===== src/rtl/ps2_tx_pkg.sv =====
// PS/2 host transmitter shared types and constants.
// Imported by the host transmitter top and its line filter.
package ps2_tx_pkg;

    typedef enum logic [2:0] {
        IDLE,
        INHIBIT,
        REQ,
        DATA,
        STOP,
        ACK,
        WAIT_IDLE
    } ps2_tx_state_e;

    localparam int FRAME_FALLS = 11;
    localparam int BIT_IDX_W   = 4;
    localparam int TOUT_W      = 16;

    // PS/2 frames carry odd parity over data + parity bit.
    function automatic logic odd_parity(input logic [7:0] d);
        return ~^d;
    endfunction

endpackage


===== src/rtl/ps2_host_tx_if.sv =====
// Command handshake between the host logic and the PS/2 transmitter.
// master: tx_data/tx_start out, busy/done/err in; slave is the reverse.
interface ps2_host_tx_if;

    logic [7:0] tx_data;
    logic       tx_start;
    logic       busy;
    logic       done;
    logic       err;

    modport master (
        output tx_data,
        output tx_start,
        input  busy,
        input  done,
        input  err
    );

    modport slave (
        input  tx_data,
        input  tx_start,
        output busy,
        output done,
        output err
    );

endinterface


===== src/rtl/ps2_line_filter.sv =====
// Conditions one raw PS/2 line: 2-FF synchronizer, stability filter, fall pulse.
// Ports: clk, reset, raw (async in), level (filtered), fall (1-cycle 1->0 pulse).
module ps2_line_filter
    import ps2_tx_pkg::*;
#(
    parameter int unsigned FILTER_LEN = 4
) (
    input  logic clk,
    input  logic reset,
    input  logic raw,
    output logic level,
    output logic fall
);

    localparam int unsigned CNT_W =
        (FILTER_LEN > 2) ? $clog2(FILTER_LEN) : 1;
    localparam logic [CNT_W-1:0] CNT_LAST = CNT_W'(FILTER_LEN - 1);

    logic             sync1_q, sync2_q;
    logic             level_q, level_d;
    logic             fall_q, fall_d;
    logic [CNT_W-1:0] cnt_q, cnt_d;

    // cnt_q counts consecutive samples that disagree with the filtered
    // level; the level flips on the FILTER_LEN-th one.
    always_comb begin
        level_d = level_q;
        fall_d  = 1'b0;
        cnt_d   = '0;
        if (sync2_q != level_q) begin
            if (cnt_q == CNT_LAST) begin
                level_d = sync2_q;
                fall_d  = level_q;
            end else begin
                cnt_d = cnt_q + CNT_W'(1);
            end
        end
    end

    always_ff @(posedge clk or posedge reset) begin
        if (reset) begin
            sync1_q <= 1'b1;
            sync2_q <= 1'b1;
            level_q <= 1'b1;
            fall_q  <= 1'b0;
            cnt_q   <= '0;
        end else begin
            sync1_q <= raw;
            sync2_q <= sync1_q;
            level_q <= level_d;
            fall_q  <= fall_d;
            cnt_q   <= cnt_d;
        end
    end

    assign level = level_q;
    assign fall  = fall_q;

endmodule


===== src/rtl/ps2_host_tx.sv =====
// PS/2 host-to-device transmitter: inhibit, request-to-send, device-clocked frame.
// Ports: clk, reset, bus (tx_data/tx_start/busy/done/err), ps2 line ins, pull-low enables.
module ps2_host_tx
    import ps2_tx_pkg::*;
#(
    parameter int unsigned INHIBIT_CYCLES = 400,
    parameter int unsigned TIMEOUT_CYCLES = 60000,
    parameter int unsigned FILTER_LEN     = 4
) (
    input  logic          clk,
    input  logic          reset,
    ps2_host_tx_if.slave  bus,
    input  logic          ps2_clk_in,
    input  logic          ps2_data_in,
    output logic          ps2_clk_oe,
    output logic          ps2_data_oe
);

    localparam logic [TOUT_W-1:0] INH_LAST =
        TOUT_W'(INHIBIT_CYCLES - 1);
    localparam logic [TOUT_W-1:0] TOUT_LIMIT =
        TOUT_W'(TIMEOUT_CYCLES);
    localparam logic [BIT_IDX_W-1:0] DATA_LAST =
        BIT_IDX_W'(FRAME_FALLS - 3);

    logic clk_level, clk_fall;
    logic data_level, data_fall_unused;

    ps2_line_filter #(.FILTER_LEN(FILTER_LEN)) u_clk_filt (
        .clk   (clk),
        .reset (reset),
        .raw   (ps2_clk_in),
        .level (clk_level),
        .fall  (clk_fall)
    );

    ps2_line_filter #(.FILTER_LEN(FILTER_LEN)) u_data_filt (
        .clk   (clk),
        .reset (reset),
        .raw   (ps2_data_in),
        .level (data_level),
        .fall  (data_fall_unused)
    );

    ps2_tx_state_e        state_q, state_d;
    logic [7:0]           data_q, data_d;
    logic                 par_q, par_d;
    logic [BIT_IDX_W-1:0] falls_q, falls_d;
    logic [TOUT_W-1:0]    tout_q, tout_d;
    logic                 clk_oe_q, clk_oe_d;
    logic                 data_oe_q, data_oe_d;
    logic                 busy_q, busy_d;
    logic                 done_q, done_d;
    logic                 err_q, err_d;

    logic [TOUT_W-1:0] tout_inc;
    logic              active;
    logic              idle_lines;
    logic              abort;

    always_comb begin
        state_d   = state_q;
        data_d    = data_q;
        par_d     = par_q;
        falls_d   = falls_q;
        tout_d    = tout_q;
        clk_oe_d  = clk_oe_q;
        data_oe_d = data_oe_q;
        busy_d    = busy_q;
        done_d    = 1'b0;
        err_d     = err_q;

        // Saturating: a stuck counter must still read as timed out.
        tout_inc   = (tout_q == '1) ? tout_q : tout_q + TOUT_W'(1);
        active     = state_q inside {REQ, DATA, STOP, ACK, WAIT_IDLE};
        idle_lines = clk_level && data_level;

        // The timeout counter is shared with the inhibit phase, so it
        // only follows clk_fall once the device owns the clock.
        if (active) begin
            tout_d = clk_fall ? '0 : tout_inc;
        end

        unique case (state_q)
            IDLE: begin
                clk_oe_d  = 1'b0;
                data_oe_d = 1'b0;
                if (bus.tx_start) begin
                    data_d   = bus.tx_data;
                    par_d    = odd_parity(bus.tx_data);
                    falls_d  = '0;
                    tout_d   = '0;
                    err_d    = 1'b0;
                    busy_d   = 1'b1;
                    clk_oe_d = 1'b1;
                    state_d  = INHIBIT;
                end
            end
            INHIBIT: begin
                clk_oe_d  = 1'b1;
                data_oe_d = 1'b0;
                if (tout_q == INH_LAST) begin
                    tout_d    = '0;
                    data_oe_d = 1'b1;
                    state_d   = REQ;
                end else begin
                    tout_d = tout_q + TOUT_W'(1);
                end
            end
            REQ: begin
                // First REQ cycle still shows clk_oe=1; release it now.
                clk_oe_d = 1'b0;
                if (clk_fall) begin
                    data_oe_d = ~data_q[0];
                    falls_d   = BIT_IDX_W'(1);
                    state_d   = DATA;
                end
            end
            DATA: begin
                if (clk_fall) begin
                    falls_d = falls_q + BIT_IDX_W'(1);
                    if (falls_q == DATA_LAST) begin
                        data_oe_d = ~par_q;
                        state_d   = STOP;
                    end else begin
                        data_oe_d = ~data_q[falls_q[2:0]];
                    end
                end
            end
            STOP: begin
                if (clk_fall) begin
                    falls_d   = falls_q + BIT_IDX_W'(1);
                    data_oe_d = 1'b0;
                    state_d   = ACK;
                end
            end
            ACK: begin
                if (clk_fall) begin
                    falls_d = falls_q + BIT_IDX_W'(1);
                    err_d   = data_level;
                    state_d = WAIT_IDLE;
                end
            end
            WAIT_IDLE: begin
                if (idle_lines) begin
                    done_d  = 1'b1;
                    busy_d  = 1'b0;
                    state_d = IDLE;
                end
            end
            default: begin
                state_d = IDLE;
            end
        endcase

        // A clock fall in the same cycle resets the counter instead.
        abort = active && !clk_fall && (tout_q >= TOUT_LIMIT) &&
                !(state_q == WAIT_IDLE && idle_lines);
        if (abort) begin
            clk_oe_d  = 1'b0;
            data_oe_d = 1'b0;
            done_d    = 1'b1;
            err_d     = 1'b1;
            busy_d    = 1'b0;
            state_d   = IDLE;
        end
    end

    always_ff @(posedge clk or posedge reset) begin
        if (reset) begin
            state_q   <= IDLE;
            data_q    <= '0;
            par_q     <= 1'b0;
            falls_q   <= '0;
            tout_q    <= '0;
            clk_oe_q  <= 1'b0;
            data_oe_q <= 1'b0;
            busy_q    <= 1'b0;
            done_q    <= 1'b0;
            err_q     <= 1'b0;
        end else begin
            state_q   <= state_d;
            data_q    <= data_d;
            par_q     <= par_d;
            falls_q   <= falls_d;
            tout_q    <= tout_d;
            clk_oe_q  <= clk_oe_d;
            data_oe_q <= data_oe_d;
            busy_q    <= busy_d;
            done_q    <= done_d;
            err_q     <= err_d;
        end
    end

    assign ps2_clk_oe  = clk_oe_q;
    assign ps2_data_oe = data_oe_q;
    assign bus.busy    = busy_q;
    assign bus.done    = done_q;
    assign bus.err     = err_q;

endmodule

===== src/flat_wrapper.sv =====
// flat-port wrapper written by rule: the top's interface ports become plain ports
module ps2_host_tx_flat import ps2_tx_pkg::*;
#(
    parameter int unsigned INHIBIT_CYCLES = 400,
    parameter int unsigned TIMEOUT_CYCLES = 60000,
    parameter int unsigned FILTER_LEN     = 4
)
  (clk, reset, ps2_clk_in, ps2_data_in, ps2_clk_oe, ps2_data_oe, bus_tx_data, bus_tx_start, bus_busy, bus_done, bus_err);
  ps2_host_tx_if bus_i ();
  input  logic clk;
  input  logic reset;
  input  logic ps2_clk_in;
  input  logic ps2_data_in;
  output logic ps2_clk_oe;
  output logic ps2_data_oe;
  input wire logic [$bits(bus_i.tx_data)-1:0] bus_tx_data;
  input wire logic [$bits(bus_i.tx_start)-1:0] bus_tx_start;
  output wire logic [$bits(bus_i.busy)-1:0] bus_busy;
  output wire logic [$bits(bus_i.done)-1:0] bus_done;
  output wire logic [$bits(bus_i.err)-1:0] bus_err;
  assign bus_i.tx_data = bus_tx_data;
  assign bus_i.tx_start = bus_tx_start;
  assign bus_busy = bus_i.busy;
  assign bus_done = bus_i.done;
  assign bus_err = bus_i.err;
  ps2_host_tx #(.INHIBIT_CYCLES(INHIBIT_CYCLES), .TIMEOUT_CYCLES(TIMEOUT_CYCLES), .FILTER_LEN(FILTER_LEN)) u_core (.clk(clk), .reset(reset), .bus(bus_i), .ps2_clk_in(ps2_clk_in), .ps2_data_in(ps2_data_in), .ps2_clk_oe(ps2_clk_oe), .ps2_data_oe(ps2_data_oe));
endmodule

===== config.mk =====
export PLATFORM = ihp-sg13g2
export DESIGN_NAME = ps2_host_tx_flat
export DESIGN_NICKNAME = d
export VERILOG_FILES = /design/src/rtl/ps2_tx_pkg.sv /design/src/rtl/ps2_host_tx_if.sv /design/src/rtl/ps2_line_filter.sv /design/src/rtl/ps2_host_tx.sv /design/src/flat_wrapper.sv
export SDC_FILE = /design/constraint.sdc
export NUM_CORES = 1
export LEC_CHECK = 0
export ABC_AREA = 1
export CAP_MARGIN = 20
export CORE_MARGIN = 18
export CORE_UTILIZATION = 60
export DETAILED_ROUTE_END_ITERATION = 10
export DONT_BUFFER_PORTS = 1
export PLACE_DENSITY = 0.79
export SLEW_MARGIN = 20
export SYNTH_ARGS = -nofsm -noshare
export SYNTH_HDL_FRONTEND = slang
export SYNTH_SLANG_ARGS = --single-unit
export TNS_END_PERCENT = 100

===== constraint.sdc =====
create_clock -name clk -period 1.8 [get_ports clk]
set_input_delay 0.18 -clock clk [delete_from_list [all_inputs] [get_ports clk]]
set_output_delay 0.18 -clock clk [all_outputs]
set_load 0.01 [all_outputs]

* Word level (Yosys, flattened, before mapping)
Cells that the tools add are included.
Word-level totals: register bits 48, bits in read-only memories 0, bits in latches 0, memories kept 0, bits in writable memories 0, output and inout bits 5
Operators by class: shift-type cells 0, equality and inequality tests 24, add/sub/neg operators 4, multipliers 0, bitwise logic cells 3, reductions and logical operators 24, div/mod/pow operators 0, mux-type cells 49, magnitude comparators 2
Operators by type and width (count):
- $mux W16 | 5
- $pmux W16 S2 | 1
- $mux W3 | 9
- $pmux W3 S7 | 1
- $mux W1 | 20
- $ne A3 B2 Y1 const B | 6
- $add A16 B1 Y16 const B | 1
- $eq A16 B16 Y1 const B | 1
- $eq A16 B9 Y1 const B | 1
- $ge A16 B16 Y1 const B | 1
- $mux W4 | 3
- $pmux W4 S3 | 1
- $eq A3 B3 Y1 const B | 3
- $reduce_bool A3 Y1 | 3
- $mux W2 | 4
- $reduce_and A4 Y1 | 2
- $reduce_and A8 Y1 | 1
- $reduce_xnor A8 Y1 | 1
- $eq A3 B2 Y1 const B | 2
- $ne A3 B1 Y1 const B | 2
- $reduce_and A2 Y1 | 3
- $reduce_and A3 Y1 | 2
- $reduce_bool A6 Y1 | 1
- $logic_and A1 B1 Y1 | 5
- 19 further kinds | 27

* Depth between registers and ports, before layout
Gate-level depths: netlist (run 1).
word-level depth 7, depth in mapped cells 12, depth with buffers taken out 11

* Modules after synthesis
From an unflattened synthesis (run 1), not the netlist that was laid out.
Second synthesis, totals: cell total of the unflattened synthesis 331, area, all modules 4853.4 um2
By module, submodules not included:
- ps2_host_tx | instances 1, sequential area each 1812.6 um2, cells an instance 295, area an instance 4069.5 um2
- ps2_line_filter | instances 2, sequential area each 293.9 um2, cells an instance 18, area an instance 391.9 um2

* Worst setup path before layout (run 1)
No wires, ideal clock.
kind register to register, from register u_core.tout_q[0], to register u_core.tout_q[10], data arrival time 1.188 ns, path slack 0.484 ns, stages on the path, launching flop included 9, required time 1.672 ns, cells stage by stage dfrbpq_1 -> nand3_1 -> nor3_2 -> nand4_1 -> nor2_2 -> nand3_1 -> nor2_2 -> o21ai_1 -> o21ai_1
On the way: longest elaborated chain between the ends 6
RTL lines:
- start: declaration | RTL line ps2_host_tx.sv:49 | logic [TOUT_W-1:0] tout_q, tout_d;
- start signal: assignment | RTL line ps2_host_tx.sv:186 | tout_q <= tout_d;
- $add A16 B1 Y16 / $eq A16 B16 Y1 (equally long branches) | RTL line ps2_host_tx.sv:74, ps2_host_tx.sv:107
- $mux W16 | RTL line ps2_host_tx.sv:74 | tout_inc = (tout_q == '1) ? tout_q : tout_q + TOUT_W'(1);
- $mux W16 | RTL line ps2_host_tx.sv:81 | tout_d = clk_fall ? '0 : tout_inc;
- $mux W16 | RTL line ps2_host_tx.sv:80 | if (active) begin
- $mux W16 | RTL line ps2_host_tx.sv:88 | if (bus.tx_start) begin
- $pmux W16 S2 * | RTL line ps2_host_tx.sv:84 | unique case (state_q)
- via u_core.tout_d[10] | RTL line ps2_host_tx.sv:49
Mark *: on every way through the listed nets, which the timed path passes. The rest lies on a longest branch. A chain may end at the register's enable or synchronous reset.

* Final worst setup path (run 1)
from register u_core.state_q[2], to register u_core.tout_q[3]
On the way: longest elaborated chain between the ends 5
RTL lines:
- start: declaration | RTL line ps2_host_tx.sv:45 | ps2_tx_state_e state_q, state_d;
- start signal: assignment | RTL line ps2_host_tx.sv:182 | state_q <= state_d;
- $eq A3 B2 Y1 / $eq A3 B3 Y1 (equally long branches) | RTL line ps2_host_tx.sv:75 | active = state_q inside {REQ, DATA, STOP, ACK, WAIT_IDLE};
- $reduce_bool A5 Y1 | RTL line ps2_host_tx.sv:75
- $mux W16 | RTL line ps2_host_tx.sv:80
- $mux W16 | RTL line ps2_host_tx.sv:88
- $pmux W16 S2 * | RTL line ps2_host_tx.sv:84
- via u_core.tout_d[3] | RTL line ps2_host_tx.sv:49
Marked as above.

==> impl_metrics.yaml, run 1 <==
global_routing:
  groute.usage.overall_pct: 6.95
  use_metal3_pct: 10.0
  grt_use_metal4_pct: 0
  grt_busiest_layer: "Metal2"
  grt_overflow: 0
  grtUsagemetal2_pct: 18.9
  grt_max_degree: 9
  antenna_found_initial: 0
  grt_pass1_wl_um: 12600
  grt_pass1_vias: 2168
sta:
  rsz0062_at_grt: "no"
  fin_crit_sh_pct: 86.2
  max_freq_mhz: 644
  tightest_slew_ns: 0.308
  fin_crit_ns: 1.55
  drv_fanout: 0
  max_slew_margin_pct: 87.7
  finClkSkew_ns: 0.00555
  finalSetupTns_ns: 0
  finalSetupViolCount: 0
  drv_slew: 0
  hold_viol_final: 0
worst_setup_path:
  worstPathCellList: "nor2_1, inv_1, nor2_1, inv_1, nor2_1, inv_2, nand2_1, buf_1, a22oi_1, o21ai_1"
  critPathMaxStageDelay_ns: 0.25
  critPathSlowestCell: "dfrbpq_1"
  worstSetupStartpointType: "register"
  critPathMaxFanout: 8
  setup.worst_path.end_class: "register"
  worstPathArrival_ns: 1.66
  crit_required_ns: 1.90
  startpoint: "u_core.state_q[2]$_DFFE_PP0P_"
  setup.worst_path.class: "register to register"
  timing.rr.start: "u_core.state_q[2]$_DFFE_PP0P_"
  critPathMostFrequentCell: "nor2_1"
synthesis:
  synth_top_area_cell: "dfrbpq_1"
  synth_flop_cell: "dfrbpq_1"
  synth_top_cells_by_area: "dfrbpq_1 50%, nand2_1 8.0%, nor2_1 6.0%"
  netlist.area_leader.share_pct: 49.6
  syn_area_per_cell_um2: 14.8
  ys_seq_area_share_pct: 49.6
  synth_nets: 333
  syn-cell-area_mm2: 0.00474
  yosysUniqueCellTypes: 26
  yosysMostFrequentCell: "nand2_1"
  syn_inst: 320
  ys.warnings.count: 1
  yosys_register_bits: 48
  yosys-top-cells-count: "52 x nand2_1, 48 x dfrbpq_1, 42 x inv_1, 39 x nor2_1, 22 x o21ai_1"
floorplanning:
  nWellTaps: 0
  fp-row-count: 23
  initial_core_util_pct: 61.7
  pin_count: 18
  die_w_um: 125
  dieArea_mm2: 0.0156
  core_area_mm2: 0.00768
  fp.dieH_um: 125
clock_tree:
  clock_path_buffers: 2
  cts_tree: "done"
  clockRootBuffer: "buf_4"
  numCtsBuffers: 9
  clock_latency_ns: 0.23
  numClockSinks: 48
  clkTransAtPathRegs_ns: 0.05
  htreeDepth: 3
routing:
  num_vias: 2181
  ant_nets: 0
  wl_metal3_um: 3180
  wl_per_cell_um: 21.5
  vias_per_cell: 6.36
  wl_metal4_um: 268
  firstDrtPassIters: 4
  drt_iter0_drc: 234
  wl_um: 7390
  metal2_length_um: 3940
  drc: 0
status:
  status: "finished, final reports clean"
place:
  routabilityCongestion: 0.453
  io_buffers: 0
  place_inst: 332
  dp_hpwl_um: 5800
cells_and_area:
  syn2layout_area_growth_pct: 5.01
  num-fill-cells: 385
  seq_area_mm2: 0.00235
  multi_input_area_mm2: 0.00206
  layout-drive-gt1-share_pct: 7.00
  finalNonFillerCells: 343
  nets: 358
  diodes: 0
power_and_ir_drop:
  ir_worst_vdd_mv: 5.06
  cellLeakagePower_nw: 192
  powerDensity_mw_per_mm2: 687
min_path:
  hp-start: "bus_tx_data[4]"
  hp-class: "input port to register"
job:
  drv_cap: 0
[through the flow]
stage | setup WS [ns] | total power [W] | cell area, um^2 | util (%) | hold slack (ns)
after detailed placement | 0.171 | 0.00302 | 4810 | 62.7 | 0.185
final | 0.248 | 0.00342 | 4980 | 64.8 | 0.0548
after floorplan | 0.484 | 0.00280 | 4740 | - | 0.184
after global routing | 0.0287 | 0.00362 | 4980 | 64.8 | 0.0468
after CTS | 0.163 | 0.00342 | 4980 | 64.8 | 0.0437
after global placement | 0.299 | 0.00299 | 4810 | 62.7 | 0.184
[layout by cell type, fill, tap and decap left out]
cell,count
nand2_1,52
dfrbpq_1,48
inv_1,42
nor2_1,38
o21ai_1,22
a21oi_1,19
nor3_1,15
nand3_1,15
buf_1,15
nand4_1,10
xnor2_1,10
buf_4,9
mux2_1,8
a22oi_1,8
nor2_2,5
inv_2,4
nor2b_1,4
nor4_1,3
nand2b_1,3
xor2_1,3
nand2_2,2
nand3b_1,2
dlygate4sd3_1,2
nor4_2,1
nor3_2,1
inv_4,1
buf_8,1
[registers in the layout, indices dropped and copies added (netlist names)]
register                    count
u_core.tout_q                  16
u_core.u_clk_filt.fall          1
u_core.data_q                   8
u_core.u_clk_filt.level         1
u_core.bus.busy                 1
u_core.u_data_filt.level        1
u_core.u_data_filt.sync1_q      1
u_core.u_data_filt.sync2_q      1
u_core.par_q                    1
u_core.bus.err                  1
u_core.u_clk_filt.cnt_q         2
u_core.u_clk_filt.sync2_q       1
u_core.ps2_data_oe              1
u_core.u_clk_filt.sync1_q       1
u_core.state_q                  3
u_core.bus.done                 1
u_core.u_data_filt.cnt_q        2
u_core.falls_q                  4
u_core.ps2_clk_oe               1
[kinds of logic (layout without fill, tap and decap cells)]
family | count (synthesis) | after routing | share of synthesized area (%)
multiplexers | 8 | 8 | 3.06
XOR/XNOR | 13 | 13 | 3.98
AO/OA/AOI/OAI | 49 | 49 | 9.68
flip-flops | 48 | 48 | 49.6
buffers and inverters | 51 | 74 | 6.97
AND/OR/NAND/NOR | 151 | 151 | 26.7
[path summary, 6_finish.rpt]
kind                       cells after the start                                   end  slack, ns
min reg2reg                                    0  u_core.u_data_filt.sync2_q$_DFF_PP1_       0.20
max in group asynchronous                      3          u_core.data_q[4]$_DFFE_PP0P_       1.14
max reg2reg                                   10            u_core.tout_q[3]$_DFF_PP0_       0.25
min                                            2          u_core.data_q[4]$_DFFE_PP0P_       0.05
max                                           10            u_core.tout_q[3]$_DFF_PP0_       0.25
min in group asynchronous                      1   u_core.u_clk_filt.sync1_q$_DFF_PP1_       0.14
[repair_timing]
item / in CTS / in global routing
endpoints found under the hold margin: 2 / 0
setup buffers: 0 / 0
hold buffers: 2 / 0
gates resized for setup: 0 / 1
endpoints found under the setup margin: 0 / 5
[worst max-delay path, delay by kind of cell, from the launching register on]
family / cells / cell delay (ns)
simple gates: 4 / 0.50
buf+inv: 4 / 0.48
flops: 1 / 0.25
compound gates: 2 / 0.19
[power by group]
| group | switching (W) | internal (W) |
|---|---|---|
| clock | 0.000216 | 0.000184 |
| sequential | 0.000168 | 0.00186 |
| combinational | 0.000569 | 0.000418 |
| total | 0.000952 | 0.00247 |
[layer usage]
layer,vias up,part of all wire (%)
Metal5,-,0
Metal4,0,3.6
Metal3,58,43
Metal2,981,53
Metal1,1142,-
[final cells by class]
type / count / area share, %
Inverter: 47 / 5.39
Sequential cell: 48 / 47.2
Clock buffer: 9 / 2.62
Multi-Input combinational cell: 221 / 41.4
Timing Repair Buffer: 18 / 3.32
Note: power is estimated with default switching activity, not from simulation.
==> run 2: changes to the inputs <==
--- a/config.mk
+++ b/config.mk
@@ -7,11 +7,14 @@
 export LEC_CHECK = 0
 export ABC_AREA = 1
 export CAP_MARGIN = 20
+export CELL_PAD_IN_SITES_DETAIL_PLACEMENT = 0
+export CELL_PAD_IN_SITES_GLOBAL_PLACEMENT = 1
 export CORE_MARGIN = 18
-export CORE_UTILIZATION = 60
+export CORE_UTILIZATION = 49
 export DETAILED_ROUTE_END_ITERATION = 10
 export DONT_BUFFER_PORTS = 1
-export PLACE_DENSITY = 0.79
+export PLACE_DENSITY_LB_ADDON = 0.1
+export SETUP_SLACK_MARGIN = 0.1
 export SLEW_MARGIN = 20
 export SYNTH_ARGS = -nofsm -noshare
 export SYNTH_HDL_FRONTEND = slang
==> run 2 against run 1 <==
Global-route usage down 0.77 points. Sequential power about the same. Critical path depth unchanged. Die area up 16%. Hold slack worse by 0.0064 ns. Critical endpoint is now u_core.data_q[6]$_DFFE_PP0P_. Via count down 3.5%. Largest cell class unchanged. Worst setup slack better by 0.037 ns. Combinational power down 2.5%. Core utilization down 11 points. Clock-buffer cell count unchanged. Clock skew up 0.0031 ns. Non-clock buffer count up 3.
==> impl_metrics.yaml, run 2 (same netlist as run 1, synthesis figures left out) <==
cells_and_area:
  syn2layout_area_growth_pct: 5.17
  nets: 361
  final_util_pct: 53.9
  diodes: 0
  layout_commonest_cell: "nand2_1"
  final_cell_mix: "52 x nand2_1, 48 x dfrbpq_1, 42 x inv_1"
  largest_reg_flops: 16
  reg_top3: "u_core.tout_q (16), u_core.data_q (8), u_core.falls_q (4)"
  max_flop_register: "u_core.tout_q"
  num-fill-cells: 536
  layout-drive-gt1-share_pct: 6.94
clock_tree:
  clock_latency_ns: 0.23
  clockRootBuffer: "buf_4"
  numClockSinks: 48
  htreeDepth: 3
  numCtsBuffers: 9
  clock_path_buffers: 2
  clkTransAtPathRegs_ns: 0.04
  cts_tree: "done"
sta:
  finClkSkew_ns: 0.00869
  tightest_slew_ns: 0.327
  hold_viol_final: 0
  finalSetupViolCount: 0
  finalSetupTns_ns: 0
  fin_crit_sh_pct: 84.2
  rsz0062_at_grt: "no"
  max_slew_margin_pct: 87.0
  drv_slew: 0
  fin_crit_ns: 1.52
  drv_fanout: 0
  max_freq_mhz: 660
floorplanning:
  dieArea_mm2: 0.0181
  initial_core_util_pct: 51.2
  fp.dieH_um: 134
  die_w_um: 134
  pin_count: 18
  nWellTaps: 0
  fp-row-count: 25
  core_area_mm2: 0.00925
worst_setup_path:
  reg2reg_depth: 10
  critPathMaxFanout: 8
  startpoint: "u_core.state_q[2]$_DFFE_PP0P_"
  timing.rr.start: "u_core.state_q[2]$_DFFE_PP0P_"
  setup.worst_path.end_class: "register"
  worstPathArrival_ns: 1.63
  worstSetupStartpointType: "register"
  crit_required_ns: 1.92
  setup.worst_path.class: "register to register"
min_path:
  hp-start: "bus_tx_data[4]"
  hp-class: "input port to register"
  worstHoldPathCells: 2
routing:
  drt_iter0_drc: 129
  drc: 0
  num_vias: 2105
  vias_per_cell: 6.08
  wl_um: 7440
  firstDrtPassIters: 4
  ant_nets: 0
  wl_per_cell_um: 21.5
place:
  dp_hpwl_um: 5830
  io_buffers: 0
  routabilityCongestion: 0.461
global_routing:
  grt_max_degree: 9
  antenna_found_initial: 0
  grt_overflow: 0
  grt_pass1_vias: 2070
  grt_pass1_wl_um: 12400
  groute.usage.overall_pct: 6.18
power_and_ir_drop:
  powerDensity_mw_per_mm2: 682
  cellLeakagePower_nw: 284
  ir_worst_vdd_mv: 7.41
status:
  status: "finished, final reports clean"
job:
  drv_cap: 0
## run 2: power breakdown
part / internal [W] / total, W / switching, W
combinational: 0.000399 / 0.000961 / 0.000562
clock: 0.000184 / 0.000411 / 0.000227
sequential: 0.00186 / 0.00203 / 0.000162
## run 2: stage by stage
step	cells	instance area, um^2	hold WS [ns]	worst slack (ns)	power (W)
finish	346	4990	0.0484	0.285	0.00340
CTS	346	4980	0.0377	0.128	0.00342
global placement	335	4820	0.186	0.246	0.00301
global route	346	4990	0.0242	0.135	0.00362
floorplan	320	4740	0.184	0.484	0.00280
detailed placement	335	4820	0.184	0.136	0.00300
## run 2: critical path, cell delays in order (launching register included)
cell	delay (ns)
dfrbpq_1	0.25
nor2_1	0.10
inv_1	0.09
nor2_1	0.07
inv_1	0.07
nor2_1	0.07
inv_2	0.09
nand2_1	0.10
nor2_2	0.19
buf_1	0.20
mux2_1	0.19
## run 2: what timing repair did
item                       4_1_cts  5_1_grt
hold buffers                     2        0
resized for setup                0        2
setup endpoints to repair        0        8
hold endpoints to repair         2        0
setup buffers                    0        0
## run 2: final timing paths
check,endpoint,slack (ns)
setup / recovery,u_core.data_q[6]$_DFFE_PP0P_,0.28
min in group asynchronous,u_core.tout_q[12]$_DFF_PP0_,0.13
hold reg to reg,u_core.u_clk_filt.sync2_q$_DFF_PP1_,0.20
hold / removal,u_core.data_q[4]$_DFFE_PP0P_,0.05
max in group asynchronous,u_core.bus.err$_DFFE_PP0P_,1.16
setup reg to reg,u_core.data_q[6]$_DFFE_PP0P_,0.28
## run 2: final cells by class
type / instances / area (um^2) / area share, %
repair buffers: 21 / 172 / 3.46
clock buffers: 9 / 131 / 2.62
flip-flops and latches: 48 / 2350 / 47.2
inverters: 47 / 269 / 5.39
multi-input cells: 221 / 2060 / 41.4
## run 2: layer usage
layer / wire (um) / GRT usage [%] / vias up / part of all wire [%]
Metal1: - / - / 1145 / -
Metal2: 3910 / 15.2 / 942 / 53
Metal3: 3460 / 10.1 / 15 / 46
Metal5: 12 / 0 / - / 0.16
Metal4: 59 / 0 / 3 / 0.79
